<file path="config.mk">
export PLATFORM = asap7
export DESIGN_NAME = ps2_ascii_to_scan
export DESIGN_NICKNAME = d
export VERILOG_FILES = /design/src/rtl/ps2_pkg.sv /design/src/rtl/ps2_ascii_sc_lut.sv /design/src/rtl/ps2_ascii_to_scan.sv
export SDC_FILE = /design/constraint.sdc
export NUM_CORES = 1
export LEC_CHECK = 0
export ABC_AREA = 1
export BUFFER_PORTS_ARGS = -buffer_cell BUFx2_ASAP7_75t_R
export CAP_MARGIN = 20
export CORE_ASPECT_RATIO = 0.75
export CORE_MARGIN = 1
export CORE_UTILIZATION = 55
export CORNER = TC
export DETAILED_ROUTE_END_ITERATION = 10
export PLACE_DENSITY_LB_ADDON = 0.05
export SLEW_MARGIN = 10
export SYNTH_ARGS = -nofsm -noshare
export SYNTH_HDL_FRONTEND = slang
export SYNTH_SLANG_ARGS = --single-unit
</file>
<file path="constraint.sdc">
# times in ps, capacitances in fF
create_clock -name clk -period 781 [get_ports clk]
set_input_delay 156.2 -clock clk [delete_from_list [all_inputs] [get_ports clk]]
set_output_delay 156.2 -clock clk [all_outputs]
set_load 1 [all_outputs]
</file>
<file path="src/rtl/ps2_pkg.sv">
// Shared types, PS/2 set-2 constants and scancode tables for the ASCII-to-scancode encoder.
package ps2_pkg;

  typedef enum logic [1:0] {MOD_NONE, MOD_SHIFT, MOD_CTRL, MOD_EXT} sc_mod_t;
  typedef enum logic [1:0] {ST_IDLE, ST_EMIT, ST_GAP} state_t;

  localparam logic [7:0] SC_BREAK  = 8'hF0;
  localparam logic [7:0] SC_EXT    = 8'hE0;
  localparam logic [7:0] SC_LSHIFT = 8'h12;
  localparam logic [7:0] SC_LCTRL  = 8'h14;

  // Index of the final byte of a sequence; the step counter stops here.
  function automatic logic [2:0] seq_last(input sc_mod_t m, input logic brk);
    logic [2:0] r;
    case (m)
      MOD_NONE:  r = brk ? 3'd2 : 3'd0;
      MOD_EXT:   r = brk ? 3'd4 : 3'd1;
      default:   r = brk ? 3'd5 : 3'd1;
    endcase
    return r;
  endfunction

  // Byte emitted at a given step; without break codes only the leading steps are ever reached.
  function automatic logic [7:0] seq_byte(input sc_mod_t m, input logic [2:0] step,
                                          input logic [7:0] k);
    logic [7:0] mb;
    logic [7:0] b;
    mb = (m == MOD_CTRL) ? SC_LCTRL : SC_LSHIFT;
    b  = k;
    case (m)
      MOD_NONE: if (step == 3'd1) b = SC_BREAK;
      MOD_EXT: begin
        case (step)
          3'd0, 3'd2: b = SC_EXT;
          3'd3:       b = SC_BREAK;
          default:    b = k;
        endcase
      end
      default: begin
        case (step)
          3'd0, 3'd5: b = mb;
          3'd2, 3'd4: b = SC_BREAK;
          default:    b = k;
        endcase
      end
    endcase
    return b;
  endfunction

  function automatic logic [7:0] letter_sc(input logic [4:0] idx);
    logic [7:0] r;
    case (idx)
      5'd0:  r = 8'h1C;  5'd1:  r = 8'h32;  5'd2:  r = 8'h21;  5'd3:  r = 8'h23;
      5'd4:  r = 8'h24;  5'd5:  r = 8'h2B;  5'd6:  r = 8'h34;  5'd7:  r = 8'h33;
      5'd8:  r = 8'h43;  5'd9:  r = 8'h3B;  5'd10: r = 8'h42;  5'd11: r = 8'h4B;
      5'd12: r = 8'h3A;  5'd13: r = 8'h31;  5'd14: r = 8'h44;  5'd15: r = 8'h4D;
      5'd16: r = 8'h15;  5'd17: r = 8'h2D;  5'd18: r = 8'h1B;  5'd19: r = 8'h2C;
      5'd20: r = 8'h3C;  5'd21: r = 8'h2A;  5'd22: r = 8'h1D;  5'd23: r = 8'h22;
      5'd24: r = 8'h35;  5'd25: r = 8'h1A;
      default: r = 8'h00;
    endcase
    return r;
  endfunction

  function automatic logic [7:0] digit_sc(input logic [3:0] idx);
    logic [7:0] r;
    case (idx)
      4'd0: r = 8'h45;  4'd1: r = 8'h16;  4'd2: r = 8'h1E;  4'd3: r = 8'h26;
      4'd4: r = 8'h25;  4'd5: r = 8'h2E;  4'd6: r = 8'h36;  4'd7: r = 8'h3D;
      4'd8: r = 8'h3E;  4'd9: r = 8'h46;
      default: r = 8'h00;
    endcase
    return r;
  endfunction

  function automatic logic [7:0] fkey_sc(input logic [3:0] idx);
    logic [7:0] r;
    case (idx)
      4'd0: r = 8'h05;  4'd1: r = 8'h06;  4'd2:  r = 8'h04;  4'd3:  r = 8'h0C;
      4'd4: r = 8'h03;  4'd5: r = 8'h0B;  4'd6:  r = 8'h83;  4'd7:  r = 8'h0A;
      4'd8: r = 8'h01;  4'd9: r = 8'h09;  4'd10: r = 8'h78;  4'd11: r = 8'h07;
      default: r = 8'h00;
    endcase
    return r;
  endfunction

  function automatic logic [7:0] ext_sc(input logic [3:0] idx);
    logic [7:0] r;
    case (idx)
      4'd0: r = 8'h75;  4'd1: r = 8'h74;  4'd2: r = 8'h72;  4'd3: r = 8'h6B;
      4'd4: r = 8'h6C;  4'd5: r = 8'h69;  4'd6: r = 8'h7D;  4'd7: r = 8'h7A;
      4'd8: r = 8'h70;  4'd9: r = 8'h71;
      default: r = 8'h00;
    endcase
    return r;
  endfunction

endpackage

</file>
<file path="src/rtl/ps2_ascii_sc_lut.sv">
// Combinational ASCII/extended-key byte to {hit, modifier, set-2 key code} lookup.
module ps2_ascii_sc_lut
  import ps2_pkg::*;
(
  input  logic [7:0] ascii_i,
  output logic       hit_o,
  output sc_mod_t    mod_o,
  output logic [7:0] code_o
);

  always_comb begin
    hit_o  = 1'b1;
    mod_o  = MOD_NONE;
    code_o = 8'h00;
    if (ascii_i >= 8'h61 && ascii_i <= 8'h7A) begin
      code_o = letter_sc(5'(ascii_i - 8'h61));
    end else if (ascii_i >= 8'h41 && ascii_i <= 8'h5A) begin
      mod_o  = MOD_SHIFT;
      code_o = letter_sc(5'(ascii_i - 8'h41));
    end else if (ascii_i >= 8'h01 && ascii_i <= 8'h1A &&
                 ascii_i != 8'h08 && ascii_i != 8'h09 && ascii_i != 8'h0D) begin
      // BS, TAB and CR have dedicated keys, so they are not sent as ctrl-letters.
      mod_o  = MOD_CTRL;
      code_o = letter_sc(5'(ascii_i - 8'h01));
    end else if (ascii_i >= 8'h30 && ascii_i <= 8'h39) begin
      code_o = digit_sc(4'(ascii_i - 8'h30));
    end else if (ascii_i >= 8'h90 && ascii_i <= 8'h99) begin
      mod_o  = MOD_EXT;
      code_o = ext_sc(4'(ascii_i - 8'h90));
    end else if (ascii_i >= 8'hA1 && ascii_i <= 8'hAC) begin
      code_o = fkey_sc(4'(ascii_i - 8'hA1));
    end else begin
      case (ascii_i)
        8'h20: code_o = 8'h29;
        8'h09: code_o = 8'h0D;
        8'h0D: code_o = 8'h5A;
        8'h08: code_o = 8'h66;
        8'h1B: code_o = 8'h76;
        8'h7F: code_o = 8'h71;
        8'h60: code_o = 8'h0E;
        8'h2D: code_o = 8'h4E;
        8'h3D: code_o = 8'h55;
        8'h5B: code_o = 8'h54;
        8'h5D: code_o = 8'h5B;
        8'h5C: code_o = 8'h5D;
        8'h3B: code_o = 8'h4C;
        8'h27: code_o = 8'h52;
        8'h2C: code_o = 8'h41;
        8'h2E: code_o = 8'h49;
        8'h2F: code_o = 8'h4A;
        8'h7E: begin mod_o = MOD_SHIFT; code_o = 8'h0E; end
        8'h21: begin mod_o = MOD_SHIFT; code_o = 8'h16; end
        8'h40: begin mod_o = MOD_SHIFT; code_o = 8'h1E; end
        8'h23: begin mod_o = MOD_SHIFT; code_o = 8'h26; end
        8'h24: begin mod_o = MOD_SHIFT; code_o = 8'h25; end
        8'h25: begin mod_o = MOD_SHIFT; code_o = 8'h2E; end
        8'h5E: begin mod_o = MOD_SHIFT; code_o = 8'h36; end
        8'h26: begin mod_o = MOD_SHIFT; code_o = 8'h3D; end
        8'h2A: begin mod_o = MOD_SHIFT; code_o = 8'h3E; end
        8'h28: begin mod_o = MOD_SHIFT; code_o = 8'h46; end
        8'h29: begin mod_o = MOD_SHIFT; code_o = 8'h45; end
        8'h5F: begin mod_o = MOD_SHIFT; code_o = 8'h4E; end
        8'h2B: begin mod_o = MOD_SHIFT; code_o = 8'h55; end
        8'h7B: begin mod_o = MOD_SHIFT; code_o = 8'h54; end
        8'h7D: begin mod_o = MOD_SHIFT; code_o = 8'h5B; end
        8'h7C: begin mod_o = MOD_SHIFT; code_o = 8'h5D; end
        8'h3A: begin mod_o = MOD_SHIFT; code_o = 8'h4C; end
        8'h22: begin mod_o = MOD_SHIFT; code_o = 8'h52; end
        8'h3C: begin mod_o = MOD_SHIFT; code_o = 8'h41; end
        8'h3E: begin mod_o = MOD_SHIFT; code_o = 8'h49; end
        8'h3F: begin mod_o = MOD_SHIFT; code_o = 8'h4A; end
        default: hit_o = 1'b0;
      endcase
    end
  end

endmodule

</file>
<file path="src/rtl/ps2_ascii_to_scan.sv">
// Turns one accepted ASCII/extended key byte into the full PS/2 set-2 make/break byte sequence.
module ps2_ascii_to_scan
  import ps2_pkg::*;
#(
  parameter int BREAK_EN = 1,
  parameter int IDLE_GAP = 0
) (
  input  logic       clk,
  input  logic       rst,
  input  logic [7:0] ascii,
  input  logic       ascii_valid,
  output logic       ascii_ready,
  output logic [7:0] sc,
  output logic       sc_valid,
  input  logic       sc_ready,
  output logic       busy,
  output logic       unmapped,
  output logic [1:0] state_dbg
);

  // Handshakes: a transfer happens on a rising edge where valid & ready; once sc_valid
  // rises, sc stays stable until that transfer, and ready never depends on valid.
  localparam logic BRK = (BREAK_EN != 0);
  localparam int GW = (IDLE_GAP > 0) ? $clog2(IDLE_GAP + 1) : 1;
  localparam logic [GW-1:0] GAP_LAST = GW'((IDLE_GAP > 0) ? IDLE_GAP - 1 : 0);

  state_t     state_q, state_d;
  logic [2:0] step_q, step_d;
  sc_mod_t    mod_q, mod_d;
  logic [7:0] code_q, code_d;
  logic [7:0] sc_q, sc_d;
  logic       sc_valid_q, sc_valid_d;
  logic       unmapped_q, unmapped_d;
  logic [GW-1:0] gap_q, gap_d;

  logic       lut_hit;
  sc_mod_t    lut_mod;
  logic [7:0] lut_code;
  logic       accept;

  ps2_ascii_sc_lut u_lut (
    .ascii_i (ascii),
    .hit_o   (lut_hit),
    .mod_o   (lut_mod),
    .code_o  (lut_code)
  );

  assign ascii_ready = (state_q == ST_IDLE) & ~rst;
  assign accept      = ascii_valid & ascii_ready;

  always_comb begin
    state_d    = state_q;
    step_d     = step_q;
    mod_d      = mod_q;
    code_d     = code_q;
    sc_d       = sc_q;
    sc_valid_d = sc_valid_q;
    unmapped_d = 1'b0;
    gap_d      = gap_q;
    case (state_q)
      ST_IDLE: begin
        if (accept) begin
          if (lut_hit) begin
            state_d    = ST_EMIT;
            mod_d      = lut_mod;
            code_d     = lut_code;
            step_d     = 3'd0;
            sc_d       = seq_byte(lut_mod, 3'd0, lut_code);
            sc_valid_d = 1'b1;
          end else begin
            unmapped_d = 1'b1;
          end
        end
      end
      ST_EMIT: begin
        if (sc_valid_q && sc_ready) begin
          if (step_q == seq_last(mod_q, BRK)) begin
            sc_valid_d = 1'b0;
            step_d     = 3'd0;
            gap_d      = '0;
            state_d    = (IDLE_GAP > 0) ? ST_GAP : ST_IDLE;
          end else begin
            step_d = step_q + 3'd1;
            sc_d   = seq_byte(mod_q, step_q + 3'd1, code_q);
          end
        end
      end
      ST_GAP: begin
        if (gap_q == GAP_LAST) state_d = ST_IDLE;
        else gap_d = gap_q + 1'b1;
      end
      default: state_d = ST_IDLE;
    endcase
  end

  always_ff @(posedge clk) begin
    if (rst) begin
      state_q    <= ST_IDLE;
      step_q     <= 3'd0;
      mod_q      <= MOD_NONE;
      code_q     <= 8'h00;
      sc_q       <= 8'h00;
      sc_valid_q <= 1'b0;
      unmapped_q <= 1'b0;
      gap_q      <= '0;
    end else begin
      state_q    <= state_d;
      step_q     <= step_d;
      mod_q      <= mod_d;
      code_q     <= code_d;
      sc_q       <= sc_d;
      sc_valid_q <= sc_valid_d;
      unmapped_q <= unmapped_d;
      gap_q      <= gap_d;
    end
  end

  assign sc        = sc_q;
  assign sc_valid  = sc_valid_q;
  assign busy      = (state_q != ST_IDLE);
  assign unmapped  = unmapped_q;
  assign state_dbg = state_q;

endmodule

</file>
==> flow_summary.yaml <==
status:
  outcome: "complete, no violations"
critical_path:
  crit_fanout: 15
  startpoint_type: "primary input"
  crit_slowest_cell: "AOI21x1"
  cp_common_cell: "OAI21x1"
  critPathCaptureType: "flop"
  reg2reg_slack_ps: 413
  crit_chain: "BUFx2 -> INVx2 -> NAND2x2 -> NOR2x1 -> OAI21x1 -> NAND2x1 -> NOR2x2 -> NOR3x2 -> INVx1 -> OAI21x1 -> AOI21x1 -> OAI21x1 -> NOR2x2"
  worstSetupPathType: "in2reg"
  slowest_delay_ps: 63
  cp.arrival_ps: 601
  cp.required_ps: 824
yosys:
  synth_nets: 583
  avgSynthCellArea_um2: 0.1038
  synth_cells: 571
  ys_types: 38
  synth_warnings: 1
  async_flop_share_pct: 0
  ys_seq_elements: 23
  seq_area_frac_synth_pct: 11.31
  synth_flop_cell: "DFFHQNx1"
  yosysMostFrequentCell: "NAND2x1"
  syn_area_um2: 59.28
  synthTopCellsByCount: "NAND2x1 (101), NOR2x1 (97), INVx1 (66)"
  netlist.top_cell.by_area: "NAND2x1"
  yosys.area.top_type_share_pct: 14.90
  synth.top_cells.by_area: "NAND2x1 (15%), NOR2x1 (14%), DFFHQNx1 (11%)"
pwr:
  p_comb_share_pct: 51.1
  intPower_uw: 74.45
  p_clk_share_pct: 18.1
  power_switching_uw: 58.34
  irDropWorstVdd_uv: 908.9
  leakage_uw: 0.05183
  swShare_pct: 43.91
  power_density_mw_per_mm2: 2154
  seq_power_share_pct: 30.8
sta:
  final.setup.tns_ps: 0
  rsz0062_at_grt: "false"
  skew_ps: 2.065
  setup_viol: 0
  finalHoldViolCount: 0
  max_freq_mhz: 1792
  fin_crit_sh_pct: 71.45
  tightest_slew_ps: 141.0
  relSlewSlack_pct: 55.94
  drv_slew: 0
  fin_crit_ps: 558.0
cts:
  htreeDepth: 1
  cts.sinks: 23
  clk_latency_ps: 55
  cts-root-buf: "BUFx4"
  clk_pin_slew_ps: 25
  post-cts-setup-buffers: 0
  ctsResizeCount: 0
  ctsHoldBuffers: 0
  cts_buffers: 3
  clk_path_buf_depth: 2
  cts_tree: "done"
floorplanning:
  dieHeight_um: 10.99
  die_w_um: 13.99
  ioPinCount: 26
  rows: 33
  start_util_pct: 55.75
  dieArea_um2: 153.7
  core_area_um2: 106.3
routing:
  wirelength_um: 1391
  via_per_inst: 7.410
  route.m3.wl_um: 575
  ant_nets: 0
  firstDrtPassIters: 3
  initialDrtViolationCount: 76
  m4_length_um: 201
  via_count: 4802
  m2_length_um: 602
  highest-signal-layer: "M5"
  drc_errors: 0
  wl_per_cell_um: 2.147
global_route:
  track_usage_pct: 11.09
  grt_max_degree: 17
  grt_pass1_wl_um: 2191
  overflow: 0
  grt_pass1_vias: 4277
worst_hold_path:
  hold_path.class: "reg2reg"
final_layout:
  n_fill_cell: 616
  fin_nets: 595
  postLayoutCoreUtil_pct: 57.99
  antenna_cells: 0
  syn_to_final_growth_pct: 4.009
  drive_gt1_share_pct: 19.07
placement:
  port_buffers: 24
  hpwlAfterDp_um: 1157
  place_congestion: 0.6750
job:
  cap_viol_max_count: 0
## final timing paths
check,start,endpoint,cells after the start
worst max-delay path,ascii[1],sc[0],13
worst min-delay path,mod_q[1],mod_q[1],1
worst max register to register,step_q[2],sc[2],11
worst min register to register,mod_q[1],mod_q[1],1
## final cells by class
cell class	count	area (um^2)	share of cell area, %
inverters	77	3.587	5.817
flip-flops and latches	23	6.707	10.88
well taps	66	1.925	3.121
tie cells	1	0.04374	0.07094
clock buffers	4	0.5103	0.8276
repair buffers	24	1.750	2.838
multi-input cells	453	47.14	76.45
## logic make-up after synthesis
kind of cell	share of synthesized area, %
xor gates and xnor gates	0.2705
other	0.07378
AOI/OAI and AO/OA	24.86
DFF	11.31
and+or+nand+nor	54.38
buffers and inverters	9.100
## layout by cell type, fill, tap and decap left out, types with 2 or more instances in the layout
master / netlist / final
BUFx2: 8 / 24
NOR3x1: 9 / 9
OR3x1: 14 / 14
INVx1: 66 / 66
AOI211x1: 3 / 3
NAND2x2: 10 / 10
AO21x1: 33 / 33
NOR2x2: 21 / 21
OA21x2: 10 / 10
AND3x1: 17 / 17
AND4x1: 4 / 4
AOI21x1: 38 / 38
BUFx4: 0 / 3
DFFHQNx1: 23 / 23
AOI221x1: 2 / 2
NAND2x1: 101 / 101
NAND3x1: 15 / 15
OAI21x1: 40 / 40
NOR2x1: 97 / 97
AND2x2: 24 / 24
INVx2: 9 / 9
OR4x1: 3 / 3
AOI22x1: 2 / 2
## registers in the layout (all words and copies together) (netlist names)
signal and count:
mod_q 2, sc_valid 1, sc 8, unmapped 1, step_q 3, code_q 8
## stage by stage
stage	instance area (um^2)	power, uW	hold slack (ps)	std cells	worst slack, ps
floorplan	59.28	102.2	55.65	571	284.1
global placement	61.15	109.8	60.81	644	184.1
detailed placement	61.15	110.0	60.98	644	170.5
CTS	61.66	133.0	61.38	648	234.2
global route	61.66	137.7	64.80	648	212.7
finish	61.66	132.8	62.44	648	223.0
## critical path, delay by kind of cell
kind,cells,cell delay (ps)
AND/OR/NAND/NOR,6,158
AO/OA/AOI/OAI,4,177
buffers and inverters,3,99
## layer usage
| metal | GRT usage [%] | vias up |
|---|---|---|
| M1 | - | 1854 |
| M2 | 30.81 | 2570 |
| M3 | 18.61 | 355 |
| M4 | 3.910 | 23 |
| M5 | 0.7349 | 0 |
| M6 | 0 | 0 |
| M7 | 0 | - |
## power by group through the flow
| stage | Sequential, uW | Clock, uW | Combinational [uW] |
|---|---|---|---|
| after floorplan | 41.9 | 0 | 60.3 |
| after global placement | 42.4 | 0 | 67.4 |
| after detailed placement | 42.4 | 0 | 67.6 |
| after CTS | 40.9 | 24.4 | 67.7 |
| after global routing | 41.1 | 25.4 | 71.2 |
| final | 40.9 | 24.0 | 67.9 |
(Power assumes the default switching activity.)
